$ cat config.mk
export PLATFORM = asap7
export DESIGN_NAME = res_ttl_test_sched
export DESIGN_NICKNAME = d
export VERILOG_FILES = /design/src/rtl/res_ttl_test_sched.sv
export SDC_FILE = /design/constraint.sdc
export NUM_CORES = 1
export LEC_CHECK = 0
export ABC_AREA = 0
export BUFFER_PORTS_ARGS = -buffer_cell BUFx2_ASAP7_75t_R
export CORE_ASPECT_RATIO = 0.5
export CORE_MARGIN = 0.5
export CORE_UTILIZATION = 40
export CORNER = WC
export CTS_CLUSTER_DIAMETER = 8
export DETAILED_ROUTE_END_ITERATION = 12
export PLACE_DENSITY_LB_ADDON = 0.25
export SLEW_MARGIN = 5
export SYNTH_ARGS = -nofsm -noshare
export SYNTH_HDL_FRONTEND = slang
export SYNTH_SLANG_ARGS = --single-unit
$ cat constraint.sdc
# times in ps, capacitances in fF
create_clock -name clk_100Mz -period 780 [get_ports clk_100Mz]
set_clock_uncertainty 10 [all_clocks]
set_input_delay 39 -clock clk_100Mz [delete_from_list [all_inputs] [get_ports clk_100Mz]]
set_output_delay 39 -clock clk_100Mz [all_outputs]
set_load 2 [all_outputs]
$ cat src/rtl/res_ttl_test_sched.sv
// Round-robin TTL response sequencer: per enabled channel, drive a test square wave, count
// returned falling edges over a clk_1Mz-timed gate and latch pass/fail.
// Optional crosstalk check: define RES_TTL_CROSSTALK_CHK_EN.
`timescale 1ns/1ps
module res_ttl_test_sched #(
  parameter int unsigned N_CH         = 8,
  parameter int unsigned ETALON       = 50,
  parameter int unsigned TOL          = 3,
  parameter int unsigned HALF_PER     = 100,
  parameter int unsigned GATE_TICKS   = 100,
  parameter int unsigned SETTLE_TICKS = 2
) (
  input  logic            clk_100Mz,
  input  logic            rst_n,
  input  logic            clk_1Mz,
  input  logic            start,
  input  logic            abort,
  input  logic [N_CH-1:0] chan_mask,
  input  logic [N_CH-1:0] res_ttl_in,
  output logic [N_CH-1:0] res_ttl_out,
  output logic [N_CH-1:0] active_channel_res_ttl,
  output logic [N_CH-1:0] fail_mask,
`ifdef RES_TTL_CROSSTALK_CHK_EN
  output logic [N_CH-1:0] crosstalk_err,
`endif
  output logic            busy,
  output logic            done,
  output logic [2:0]      cur_ch,
  output logic [7:0]      last_cnt
);

  localparam int unsigned HP_W   = (HALF_PER > 1) ? $clog2(HALF_PER) : 1;
  localparam int unsigned TK_MAX = (GATE_TICKS > SETTLE_TICKS) ? GATE_TICKS : SETTLE_TICKS;
  localparam int unsigned TK_W   = (TK_MAX > 1) ? $clog2(TK_MAX) : 1;

  typedef enum logic [2:0] {
    S_IDLE, S_SELECT, S_SETTLE, S_MEASURE, S_JUDGE, S_NEXT, S_DONE
  } state_t;

  state_t          state;
  logic [2:0]      ch;
  logic [N_CH-1:0] mask;
  logic [HP_W-1:0] half_cnt;
  logic [TK_W-1:0] tick_cnt;
  logic [7:0]      cnt;
  logic [2:0]      clk_sh;
  logic [N_CH-1:0] in_s1, in_s2, in_prev;

  logic            tick_c;
  logic [N_CH-1:0] fall_c;
  logic            edge_c;
  logic            in_win_c;
  logic            wave_flip_c;

  // Synchronised edge detectors: {prev,cur} = {flop3,flop2}
  assign tick_c      = (clk_sh[2:1] == 2'b01);
  assign fall_c      = in_prev & ~in_s2;
  assign edge_c      = fall_c[ch];
  assign in_win_c    = (cnt > 8'(ETALON - TOL)) && (cnt < 8'(ETALON + TOL));
  assign wave_flip_c = (half_cnt == HP_W'(HALF_PER - 1));
  assign cur_ch      = ch;

`ifdef RES_TTL_CROSSTALK_CHK_EN
  logic            xt;
  logic [N_CH-1:0] sel_c;
  assign sel_c = N_CH'(1) << ch;
`endif

  always_ff @(posedge clk_100Mz or negedge rst_n) begin
    if (!rst_n) begin
      state                  <= S_IDLE;
      ch                     <= '0;
      mask                   <= '0;
      half_cnt               <= '0;
      tick_cnt               <= '0;
      cnt                    <= '0;
      clk_sh                 <= '0;
      in_s1                  <= '0;
      in_s2                  <= '0;
      in_prev                <= '0;
      res_ttl_out            <= '0;
      active_channel_res_ttl <= '0;
      fail_mask              <= '0;
      busy                   <= 1'b0;
      done                   <= 1'b0;
      last_cnt               <= '0;
`ifdef RES_TTL_CROSSTALK_CHK_EN
      xt                     <= 1'b0;
      crosstalk_err          <= '0;
`endif
    end else begin
      clk_sh  <= {clk_sh[1:0], clk_1Mz};
      in_s1   <= res_ttl_in;
      in_s2   <= in_s1;
      in_prev <= in_s2;
      done    <= 1'b0;

      if (abort && state != S_IDLE) begin
        // Abort keeps judged flags; no done pulse
        state       <= S_IDLE;
        busy        <= 1'b0;
        res_ttl_out <= '0;
      end else begin
        // Test wave runs continuously through settle and gate
        if (state == S_SETTLE || state == S_MEASURE) begin
          if (wave_flip_c) begin
            half_cnt        <= '0;
            res_ttl_out[ch] <= ~res_ttl_out[ch];
          end else begin
            half_cnt <= half_cnt + 1'b1;
          end
        end

        case (state)
          S_IDLE: begin
            if (start) begin
              mask                   <= chan_mask;
              active_channel_res_ttl <= '0;
              fail_mask              <= '0;
              last_cnt               <= '0;
`ifdef RES_TTL_CROSSTALK_CHK_EN
              crosstalk_err          <= '0;
`endif
              busy                   <= 1'b1;
              ch                     <= '0;
              state                  <= S_SELECT;
            end
          end
          S_SELECT: begin
            half_cnt    <= '0;
            tick_cnt    <= '0;
            res_ttl_out <= '0;
`ifdef RES_TTL_CROSSTALK_CHK_EN
            xt          <= 1'b0;
`endif
            state       <= mask[ch] ? S_SETTLE : S_NEXT;
          end
          S_SETTLE: begin
            if (tick_c) begin
              if (tick_cnt == TK_W'(SETTLE_TICKS - 1)) begin
                tick_cnt <= '0;
                cnt      <= '0;
                state    <= S_MEASURE;
              end else begin
                tick_cnt <= tick_cnt + 1'b1;
              end
            end
          end
          S_MEASURE: begin
            // Edge on the closing tick cycle is still counted
            if (edge_c && cnt != 8'hFF) cnt <= cnt + 8'd1;
`ifdef RES_TTL_CROSSTALK_CHK_EN
            if ((fall_c & ~sel_c) != '0) xt <= 1'b1;
`endif
            if (tick_c) begin
              if (tick_cnt == TK_W'(GATE_TICKS - 1)) begin
                tick_cnt <= '0;
                state    <= S_JUDGE;
              end else begin
                tick_cnt <= tick_cnt + 1'b1;
              end
            end
          end
          S_JUDGE: begin
            last_cnt    <= cnt;
            res_ttl_out <= '0;
`ifdef RES_TTL_CROSSTALK_CHK_EN
            if (in_win_c && !xt) active_channel_res_ttl[ch] <= 1'b1;
            else                 fail_mask[ch]              <= 1'b1;
            if (xt) crosstalk_err[ch] <= 1'b1;
`else
            if (in_win_c) active_channel_res_ttl[ch] <= 1'b1;
            else          fail_mask[ch]              <= 1'b1;
`endif
            state <= S_NEXT;
          end
          S_NEXT: begin
            if (ch == 3'(N_CH - 1)) begin
              state <= S_DONE;
            end else begin
              ch    <= ch + 1'b1;
              state <= S_SELECT;
            end
          end
          S_DONE: begin
            done  <= 1'b1;
            busy  <= 1'b0;
            state <= S_IDLE;
          end
          default: state <= S_IDLE;
        endcase
      end
    end
  end

endmodule

After elaboration in Yosys (flattened, before gate mapping):

Cells that the tools add are included.
W data, S select, Z words.

* logic and storage cells: 130
* register bits: 97
* input bits: 21
* output and inout port bits: 37

* mux-type cells: 48
* magnitude comparators: 4
* eq/ne operators: 25
* reductions and logical operators: 27
* add/subtract/negate cells: 4
* bitwise operators: 6

Operators by type and width (count)
* $mux W8: 10
* $pmux W8 S2: 4
* $mux W7: 7
* $mux W3: 10
* $pmux W7 S3: 1
* $pmux W3 S6: 1
* $or A8 B8 Y8: 2
* $reduce_and A4 Y1: 4
* $reduce_bool A3 Y1: 5
* $add A7 B1 Y7 const B: 2
* $eq A7 B7 Y1 const B: 2
* $eq A3 B3 Y1 const B: 4
* $ne A2 B2 Y1 const B: 6
* $reduce_and A5 Y1: 2
* $bmux W1 S3: 3
* $ne A3 B3 Y1 const B: 3
* $add A8 B1 Y8 const B: 1
* $and A8 B8 Y8: 1
* $bwmux W8: 1
* $gt A8 B6 Y1 const B: 1
* $lt A8 B6 Y1 const B: 1
* $mux W1: 8
* $ne A8 B8 Y1 const B: 1
* $not A8 Y8: 1
* other kinds (20): 33

Logic depth before layout (Yosys ltp):

Gate-level depths: netlist of the first run.

* word-level depth: 9
* gate-level depth with buffers: 8
* mapped depth without buffers: 6

Least setup slack after synthesis of the first run:

No wires, ideal clock.

* path kind: register to register
* start point: reg half_cnt[0]
* end point: reg res_ttl_out[5]
* stages on the path, launching flop included: 9
* setup time: 34.6 ps
* path buffers: 2
* required time: 735.4 ps
* data arrival time: 442.6 ps
* slack: 292.8 ps
* cells stage by stage: DFFASRHQNx1 > BUFx2 > OR3x1 > OR5x1 > OR2x2 > BUFx2 > OR3x1 > OAI21x1 > OA21x2

* word-level cells in the longest chain between the ends: 3

RTL lines
* start, declared: line 43 `logic [HP_W-1:0] half_cnt;`
* start signal, assigned: line 110 `half_cnt <= half_cnt + 1'b1;`
* $eq A7 B7 Y1: line 60 `assign wave_flip_c = (half_cnt == HP_W'(HALF_PER - 1));`
* $reduce_bool A3 Y1 (no source line)
* $reduce_and A2 Y1 (no source line)
* end signal, assigned by index: line 108 `res_ttl_out[ch] <= ~res_ttl_out[ch];`
* end, declared: line 20 `output logic [N_CH-1:0] res_ttl_out,`

No other way between the ends.
A chain may end at the register's enable or synchronous reset.

Final worst setup path of the first run:

* start point: reg ch[0] (netlist: cur_ch[0])
* end point: reg res_ttl_out[3]

* word-level cells in the longest chain between the ends: 9

RTL lines
* start, declared: line 41 `logic [2:0] ch;`
* start signal, assigned: line 181 `ch <= ch + 1'b1;`
* $lt A3 B4 Y1 (implied by the code) / $ge A3 B1 Y1 (equally long branches): line 108
* $logic_and A1 B1 Y1 (implied by the code): line 108
* $mux W1 (implied by the code): line 108
* $demux W1 S3: line 108
* $bwmux W8 *: line 108
* $mux W8 *: line 106 `if (wave_flip_c) begin`
* $mux W8 *: line 105 `if (state == S_SETTLE || state == S_MEASURE) begin`
* $mux W8 *: line 114 `case (state)`
* $mux W8 *: line 98 `if (abort && state != S_IDLE) begin`

Mark *: on every way between the ends. The rest lies on a longest branch, timed or not. The select of a mux whose other input is x is not followed.

==> flow_summary.toml, run 1 <==
[pwr]
p_int_mw = 0.2190
p_sw_frac = 0.4168
cellPowerDensity_nw_per_um2 = 4337
leakagePower_nw = 867.1
vdd_drop_max_uv = 1308
pwr-share-seq = 0.411
switchingPower_mw = 0.1572
power_frac_comb = 0.417
pwr-share-clk = 0.172

[timing]
slew_headroom = 0.2848
rsz0062_at_grt = "false"
max_freq_mhz = 1653
timing.setup.tns_ps = 0
setup_violations = 0
period_needed_ps = 605.0
finalHoldViolCount = 0
tightest_slew_ps = 228.9
maxSlewViolCount = 0
worst_hold_slack_ps = 7.059
fin_crit_sh = 0.7756

[placed_design]
post_dp_cell_area_sq_um = 81.27
place.gp.congestion = 0.5596
hpwl_um = 979.7
port_buffers = 57

[floorplan]
initial_core_util = 0.4045
fp.dieH_um = 10.53
rows = 35
ios = 58
die_area_sq_um = 211.3
chipWidth_um = 20.06
coreArea_sq_um = 179.6

[route]
first_iter_violations = 182
wl_m3_um = 653
drt-m2-wl_um = 593
drt-pass1-iter-count = 4
vias_per_cell = 6.872
vias = 5408
postRouteAntennaNets = 0
wl_per_cell_um = 1.769
drcViolationCount = 0
totalWireLength_um = 1392
wl_m4_um = 115

[clocking]
post-cts-setup-buffer-count = 0
clock_latency_ps = 96
numCtsBuffers = 9
cts_tree = "done"
path_clk_slew_ps = 41
htreeDepth = 3
clk_path_buf_depth = 2
cts_root_buf = "BUFx4"
clock_sinks = 97

[setup_path]
required_ps = 842
ff2ff_setup_slack_ps = 175
critPathKind = "register to register"
cp_data_arrival_time_ps = 667
worstPathMaxFanout = 16
cp-end-kind = "register"
crit_path_start_kind = "register"

[synth]
netlist_top_cells_area = "DFFASRHQNx1 (51%), OR3x1 (5.8%), INVx1 (5.5%)"
synth_flop_cell = "DFFASRHQNx1"
ys.warnings.count = 1
ys_seq_area_frac = 0.5060
synthTopCellsByCount = "DFFASRHQNx1 (97), INVx1 (92), OR3x1 (48), AO21x1 (40), BUFx2 (28)"
yosysMostFrequentCell = "DFFASRHQNx1"
syn_area_sq_um = 72.67
ys_seq_elements = 97
synth_area_leader_cell = "DFFASRHQNx1"
synth.top_cell.area_share = 0.5060
avgSynthCellArea_sq_um = 0.1403
synth_cells = 518
ys_async_sr_fraction = 1.000
ys_types = 29

[finish]
nFillCells = 938
stdcell_area_sq_um = 86.94
nets = 734
layout-drive-gt1-share = 0.2650
antenna_cells = 0
syn2layout_area_growth_pct = 19.64

[global_routing]
grtUsageTotal = 0.08350
grt_max_degree = 51
grt_pass1_vias = 4878
gr-total-overflow = 0
grt_pass1_wl_um = 2303

[run]
maxCapViolCount = 0

[min_path]
hp-class = "input pin to register"

[run_status]
status = "completed"
[state kept, by name, summed over array words and instances (netlist names)]
| name | count |
|---|---|
| state | 3 |
| mask | 8 |
| cnt | 8 |
| in_s2 | 8 |
| in_s1 | 8 |
| tick_cnt | 7 |
| cur_ch | 3 |
| in_prev | 8 |
| done | 1 |
| res_ttl_out | 8 |
| half_cnt | 7 |
| last_cnt | 8 |
| clk_sh | 3 |
| busy | 1 |
| active_channel_res_ttl | 8 |
| fail_mask | 8 |
[layout by cell type (no fill, tap or decap), types with 2 or more instances in the layout]
master / Yosys / final
NOR2x1: 23 / 23
INVx1: 92 / 92
DFFASRHQNx1: 97 / 97
AOI21x1: 14 / 14
AOI22x1: 2 / 2
INVx4: 0 / 2
AND3x1: 18 / 18
NAND2x1: 27 / 27
OAI22x1: 13 / 13
OR5x1: 3 / 3
OA211x2: 12 / 12
XOR2x2: 2 / 2
AO21x1: 40 / 40
BUFx2: 28 / 117
BUFx4: 0 / 10
OAI21x1: 11 / 11
AND2x2: 16 / 16
OA21x2: 18 / 18
OR3x1: 48 / 48
TIEHIx1: 1 / 97
AND4x1: 17 / 17
OR4x1: 15 / 15
AND5x1: 7 / 7
OR2x2: 7 / 7
[what timing repair did]
item	CTS	global route
setup endpoints to repair	0	0
resized for setup	0	0
hold buffers	49	6
hold endpoints to repair	80	6
[through the flow]
| stage | util | cells | power, mW | setup WS (ps) |
|---|---|---|---|---|
| 6_report | 0.4840 | 787 | 0.3771 | 175.0 |
| 5_1_grt | 0.4840 | 787 | 0.3929 | 152.7 |
| 4_1_cts | 0.4816 | 781 | 0.3777 | 176.6 |
| 3_5_place_dp | 0.4524 | 717 | 0.3096 | 177.7 |
| 3_3_place_gp | 0.4524 | 717 | 0.3088 | 186.6 |
| 2_1_floorplan | - | 614 | 0.2872 | 292.8 |
[kinds of logic (layout without fill, tap and decap cells)]
logic type | count (synthesis) | count (layout) | share of synthesized area
flip-flops | 97 | 97 | 0.5060
AND/OR/NAND/NOR | 182 | 182 | 0.2305
XOR/XNOR | 2 | 2 | 0.004414
other | 1 | 97 | 0.0006019
AO/OA/AOI/OAI | 114 | 114 | 0.1717
buffers and inverters | 122 | 225 | 0.08668
[layout make-up]
type | instances | area [sq um] | share of cell area
sequential | 97 | 36.77 | 0.4229
inverter | 92 | 4.024 | 0.04629
multi-input combinational | 298 | 29.55 | 0.3399
tie | 97 | 4.243 | 0.04880
tap | 70 | 2.041 | 0.02348
timing repair buffer | 118 | 8.646 | 0.09945
clock buffer | 12 | 1.371 | 0.01576
clock inverter | 3 | 0.2916 | 0.003354
[power groups by stage]
stage               sequential, mW  combinational (mW)  clock [mW]
finish                       0.155               0.157      0.0648
global route                 0.158               0.166      0.0696
detailed placement           0.158               0.152           0
CTS                          0.155               0.156      0.0664
global placement             0.158               0.151           0
floorplan                    0.140               0.147           0
[path summary, 6_finish.rpt]
check,from,to,cells after the start
max,cur_ch[0],res_ttl_out[3],6
min,res_ttl_in[2],in_s1[2],4
max reg2reg,cur_ch[0],res_ttl_out[3],6
min reg2reg,in_s1[0],in_s2[0],1
max in group asynchronous,rst_n,half_cnt[3],4
min in group asynchronous,rst_n,fail_mask[5],3
[metal layers]
| layer | GRT usage | part of all wire | up-vias |
|---|---|---|---|
| M1 | - | - | 2034 |
| M2 | 0.2115 | 0.43 | 3023 |
| M3 | 0.1587 | 0.47 | 297 |
| M4 | 0.02170 | 0.083 | 54 |
| M5 | 0.01758 | 0.022 | 0 |
| M6 | 0 | 0 | 0 |
| M7 | 0 | 0 | - |
[critical path, stage by stage, from the launching register on]
cell and delay, ps:
DFFASRHQNx1 166, INVx1 114, OA211x2 100, OR3x1 50
AOI21x1 53, AND4x1 61, AO21x1 27
Note: power is estimated with default switching activity, not from simulation.
==> inputs of run 2 (changes only) <==
- ABC_AREA: 0 -> 1
- clock period: 780 -> 600 ps (I/O delays scaled with it)
==> flow_summary.toml, run 2 <==
[run_status]
status = "completed"

[synth]
ys_seq_area_frac = 0.4771
ys.warnings.count = 1
yosysMostFrequentCell = "INVx1"
synth_flop_cell = "DFFASRHQNx1"
netlist_top_cells_area = "DFFASRHQNx1 (48%), NAND2x1 (9.2%), NOR2x1 (6.9%)"
synth_area_leader_cell = "DFFASRHQNx1"
syn_area_sq_um = 77.07
synth.top_cell.area_share = 0.4771
synth_cells = 565
ys_async_sr_fraction = 1.000
avgSynthCellArea_sq_um = 0.1364
ys_seq_elements = 97
synthTopCellsByCount = "INVx1 (110), DFFASRHQNx1 (97), NAND2x1 (81), NOR2x1 (61), OAI21x1 (38)"
ys_types = 33

[finish]
layout_commonest_cell = "BUFx2"
syn2layout_area_growth_pct = 20.66
nets = 807
mostFrequentLayoutCells = "BUFx2 (126), INVx1 (110), DFFASRHQNx1 (97), TIEHIx1 (97), NAND2x1 (81)"
layout-drive-gt1-share = 0.2465
antenna_cells = 0
stdcell_area_sq_um = 92.99

[clocking]
htreeDepth = 3
path_clk_slew_ps = 45
numCtsBuffers = 9
clock_sinks = 97
clk_path_buf_depth = 2
cts_root_buf = "BUFx4"
clock_latency_ps = 99
cts_tree = "done"

[route]
vias = 5254
postRouteAntennaNets = 0
totalWireLength_um = 1404
wl_m4_um = 107
drt-m2-wl_um = 589
vias_per_cell = 6.088
drcViolationCount = 0
wl_m3_um = 675
wl_per_cell_um = 1.627
first_iter_violations = 45
drt-pass1-iter-count = 3

[setup_path]
critPathMaxStageDelay_ps = 145
cp-end-kind = "register"
worstPathMaxFanout = 11
path_common_cell = "NOR2x1"
ff2ff_setup_slack_ps = 51
critPathKind = "register to register"
r2r_cells = 9
required_ps = 656
cp_data_arrival_time_ps = 605
cp_cell_sequence = "NOR2x1 > INVx1 > NOR2x1 > NOR2x1 > AOI21x1 > OAI21x1 > AOI21x1 > NAND2x1 > NAND2x1"
slowest_stage = "DFFASRHQNx1"
worstReg2RegEnd = "cnt[4]"
crit_path_start_kind = "register"
reg2reg_from = "cur_ch[0]"

[placed_design]
pre_cts_ws_ps = 61.16
post_dp_cell_area_sq_um = 86.43
port_buffers = 57
hpwl_um = 1034
place.gp.congestion = 0.5459

[global_routing]
grtUsageTotal = 0.08223
grt_pass1_wl_um = 2312
grt_util_m3 = 0.1621
grt_util_m4 = 0.03069
grt_pass1_vias = 4869
grt_max_degree = 58
use_m2 = 0.1939
busiest_layer = "M2"
gr-total-overflow = 0

[min_path]
hp-class = "input pin to register"
min_to = "done"
worstHoldPathCells = 4
holdCritStartpoint = "abort"

[pwr]
pwr-share-seq = 0.349
switchingPower_mw = 0.1994
vdd_drop_max_uv = 1736
p_int_mw = 0.2502
p_sw_frac = 0.4426
leakagePower_nw = 921.7
power_frac_comb = 0.462
cellPowerDensity_nw_per_um2 = 4845
pwr-share-clk = 0.189

[floorplan]
chipWidth_um = 20.63
ios = 58
die_area_sq_um = 223.1
fp.dieH_um = 10.82
initial_core_util = 0.4056
coreArea_sq_um = 190.0
rows = 36

[timing]
max_freq_mhz = 1823
tightest_slew_ps = 219.2
setup_violations = 0
maxSlewViolCount = 0
timing.setup.tns_ps = 0
fin_crit_sh = 0.9142
rsz0062_at_grt = "false"
finalHoldViolCount = 0
period_needed_ps = 548.5
slew_headroom = 0.3151
fin_ws_ps = 51.48

[run]
maxCapViolCount = 0
[run 2: cell types whose count changed after synthesis, moves of 12 or more]
| cell | before | now |
|---|---|---|
| AND4x1 | 17 | 0 |
| AO22x1 | 0 | 14 |
| AOI21x1 | 14 | 26 |
| BUFx2 | 28 | 5 |
| INVx1 | 92 | 110 |
| NAND2x1 | 27 | 81 |
| NOR2x1 | 23 | 61 |
| OA21x2 | 18 | 6 |
| OAI21x1 | 11 | 38 |
| OR3x1 | 48 | 9 |
| OR4x1 | 15 | 2 |
[run 2: cell families (layout without fill, tap and decap cells)]
family,after synthesis,count (layout),synth area share
other,1,97,0.0005675
AO/OA/AOI/OAI,124,124,0.1790
XOR/XNOR,2,2,0.004162
buffers and inverters,129,259,0.08778
flip-flops,97,97,0.4771
AND/OR/NAND/NOR,212,212,0.2514
[run 2: area by class of cell]
type | count | area, sq um
tie cells | 97 | 4.243
fillers | 1023 | 97.02
clock buffers | 13 | 1.443
multi-input cells | 338 | 33.49
clock inverters | 3 | 0.2770
inverters | 116 | 5.234
well taps | 72 | 2.100
flip-flops and latches | 97 | 36.77
repair buffers | 127 | 9.433
[run 2: stage by stage]
| stage | utilization | hold slack, ps | power, mW | cells |
|---|---|---|---|---|
| 2_1_floorplan | - | -8.248 | 0.3365 | 661 |
| 3_3_place_gp | 0.4549 | 26.71 | 0.3544 | 782 |
| 3_5_place_dp | 0.4549 | 26.89 | 0.3560 | 782 |
| 4_1_cts | 0.4894 | 2.561 | 0.4532 | 863 |
| 5_1_grt | 0.4894 | 2.475 | 0.4706 | 863 |
| 6_report | 0.4894 | 5.243 | 0.4506 | 863 |
[run 2: layer usage]
metal	share of wire	vias to the layer above
M1	-	2105
M5	0.022	0
M4	0.076	50
M3	0.48	203
M7	0	-
M2	0.42	2896
M6	0	0
[run 2: worst max-delay path by stage]
| stage | startpoint | slack, ps | to |
|---|---|---|---|
| 6_report | cur_ch[0] | 51 | cnt[4] |
| 5_1_grt | cur_ch[0] | 29 | cnt[4] |
| 4_1_cts | cur_ch[0] | 53 | cnt[4] |
| 3_5_place_dp | cur_ch[0] | 61 | cnt[4] |
| 3_3_place_gp | cur_ch[0] | 76 | cnt[3] |
| 2_1_floorplan | state[2] | 123 | cnt[0] |
[run 2: critical path: cells and delay by family, from the launching register on]
kind / cells / cell delay (ps)
and+or+nand+nor: 5 / 193
DFF: 1 / 145
AOI/OAI and AO/OA: 3 / 122
buffers and inverters: 1 / 44
[run 2: power by group through the flow]
stage / combinational [mW] / clock [mW] / sequential (mW)
4_1_cts: 0.208 / 0.0873 / 0.157
3_3_place_gp: 0.194 / 0 / 0.161
3_5_place_dp: 0.195 / 0 / 0.161
6_report: 0.208 / 0.0853 / 0.157
2_1_floorplan: 0.179 / 0 / 0.158
5_1_grt: 0.220 / 0.0915 / 0.159
[run 2: repair_timing]
action                    in CTS  in global routing
setup buffers                  0                  0
hold buffers                  65                  0
hold endpoints to repair      77                  0
==> inputs of run 3 (changes only) <==
- REMOVE_ABC_BUFFERS: default -> 1
==> flow_summary.toml, run 3 (synthesis gave the netlist of run 2 again) <==
[clocking]
numCtsBuffers = 9
path_clk_slew_ps = 43
cts_root_buf = "BUFx4"
clock_latency_ps = 100
htreeDepth = 3
post-cts-setup-buffer-count = 0
clock_sinks = 97
hold_buffers = 66
clk_path_buf_depth = 2
cts_tree = "done"

[finish]
antenna_cells = 0
layout-drive-gt1-share = 0.2494
multi_input_area_sq_um = 33.49
syn2layout_area_growth_pct = 21.02
stdcell_count = 866
nFillCells = 1054
nets = 810
layout_commonest_cell = "BUFx2"
regArea_sq_um = 36.77
mostFrequentLayoutCells = "BUFx2 (127), INVx1 (110), DFFASRHQNx1 (97), TIEHIx1 (97), NAND2x1 (81)"

[setup_path]
crit_path_start_kind = "register"
worstPathMaxFanout = 9
critPathMaxStageDelay_ps = 129
cp-end-kind = "register"
cp_data_arrival_time_ps = 595
cp.buffers_inverters = 2
critPathKind = "register to register"
slowest_stage = "DFFASRHQNx1"
crit_family = "simple AND/OR/NAND/NOR gates"
cp_cell_sequence = "NAND2x1 > INVx1 > NAND2x1 > AND2x2 > INVx1 > AND3x1 > NAND3x2 > OAI21x1"
required_ps = 655

[route]
vias_per_cell = 6.161
drcViolationCount = 0
wl_m3_um = 670
wl_m4_um = 93
postRouteAntennaNets = 0
totalWireLength_um = 1408
drt-m2-wl_um = 615
wl_per_cell_um = 1.626
drt-pass1-iter-count = 4
first_iter_violations = 97
vias = 5335

[global_routing]
grt_pass1_wl_um = 2314
grt_max_degree = 54
gr-total-overflow = 0
grt_pass1_vias = 4905
grtUsageTotal = 0.08239

[placed_design]
pre_cts_ws_ps = 68.92
placed_cells = 784
port_buffers = 57
place.gp.congestion = 0.5555
hpwl_um = 1039

[pwr]
pwr-share-clk = 0.191
p_int_mw = 0.2493
power_frac_comb = 0.460
switchingPower_mw = 0.2016
leakagePower_nw = 928.0
power_mw = 0.4518
cellPowerDensity_nw_per_um2 = 4844
vdd_drop_max_uv = 1764
p_sw_frac = 0.4461
pwr-share-seq = 0.349

[timing]
timing.setup.tns_ps = 0
maxSlewViolCount = 0
rsz0062_at_grt = "false"
finalHoldViolCount = 0
slew_headroom = 0.3519
max_freq_mhz = 1854
fin_ws_ps = 60.71
fin_crit_sh = 0.8988
setup_violations = 0
tightest_slew_ps = 207.4
period_needed_ps = 539.3

[floorplan]
initial_core_util = 0.4056
chipWidth_um = 20.63
rows = 36
coreArea_sq_um = 190.0
ios = 58
fp.dieH_um = 10.82
die_area_sq_um = 223.1

[run]
maxCapViolCount = 0

[run_status]
status = "completed"

[min_path]
hp-class = "input pin to register"
==> run 3: cell count changes in the layout (fill, tap and decap cells not counted) <==
cell and change:
BUFx2 +1, INVx4 +2, BUFx5 -1, BUFx6f +1
==> run 3: cell type report <==
type,instances,area share
clock buffer,11,0.01391
clock inverter,5,0.004846
inverter,116,0.05612
multi-input combinational,338,0.3591
sequential,97,0.3942
tap,72,0.02251
tie,97,0.04549
timing repair buffer,130,0.1038
==> run 3: worst min-delay path, delay by kind of cell <==
family | cells | cell delay (ps)
and+or+nand+nor | 1 | 39
buffers and inverters | 3 | 73
==> run 3: layer usage <==
| layer | up-vias | global-route usage | part of all wire |
|---|---|---|---|
| M7 | - | 0 | 0 |
| M6 | 0 | 0 | 0 |
| M5 | 0 | 0.01648 | 0.021 |
| M4 | 47 | 0.02635 | 0.066 |
| M3 | 221 | 0.1615 | 0.48 |
| M2 | 2957 | 0.1981 | 0.44 |
| M1 | 2110 | - | - |
==> run 3: path summary, 6_finish.rpt <==
kind / slack, ps / startpoint / cells after the start / to
min reg2reg: 51 / in_s1[6] / 1 / in_s2[6]
max in group asynchronous: 491 / rst_n / 5 / last_cnt[3]
max: 61 / state[0] / 8 / res_ttl_out[0]
min in group asynchronous: 19 / rst_n / 5 / mask[0]
max reg2reg: 61 / state[0] / 8 / res_ttl_out[0]
min: 8 / abort / 4 / done
==> run 3: stage by stage <==
stage               instance area [sq um]    util  hold slack (ps)
finish                              93.27  0.4909            7.821
global route                        93.27  0.4909            4.425
CTS                                 93.27  0.4909            4.439
detailed placement                  86.61  0.4558            26.88
global placement                    86.61  0.4558            26.67
floorplan                           79.74       -           -8.248
==> run 3: power by group through the flow <==
stage               sequential, mW  clock [mW]  combinational [mW]
CTS                          0.158      0.0886               0.208
global placement             0.161           0               0.193
detailed placement           0.161           0               0.195
finish                       0.158      0.0863               0.208
floorplan                    0.160           0               0.163
global route                 0.159      0.0927               0.220
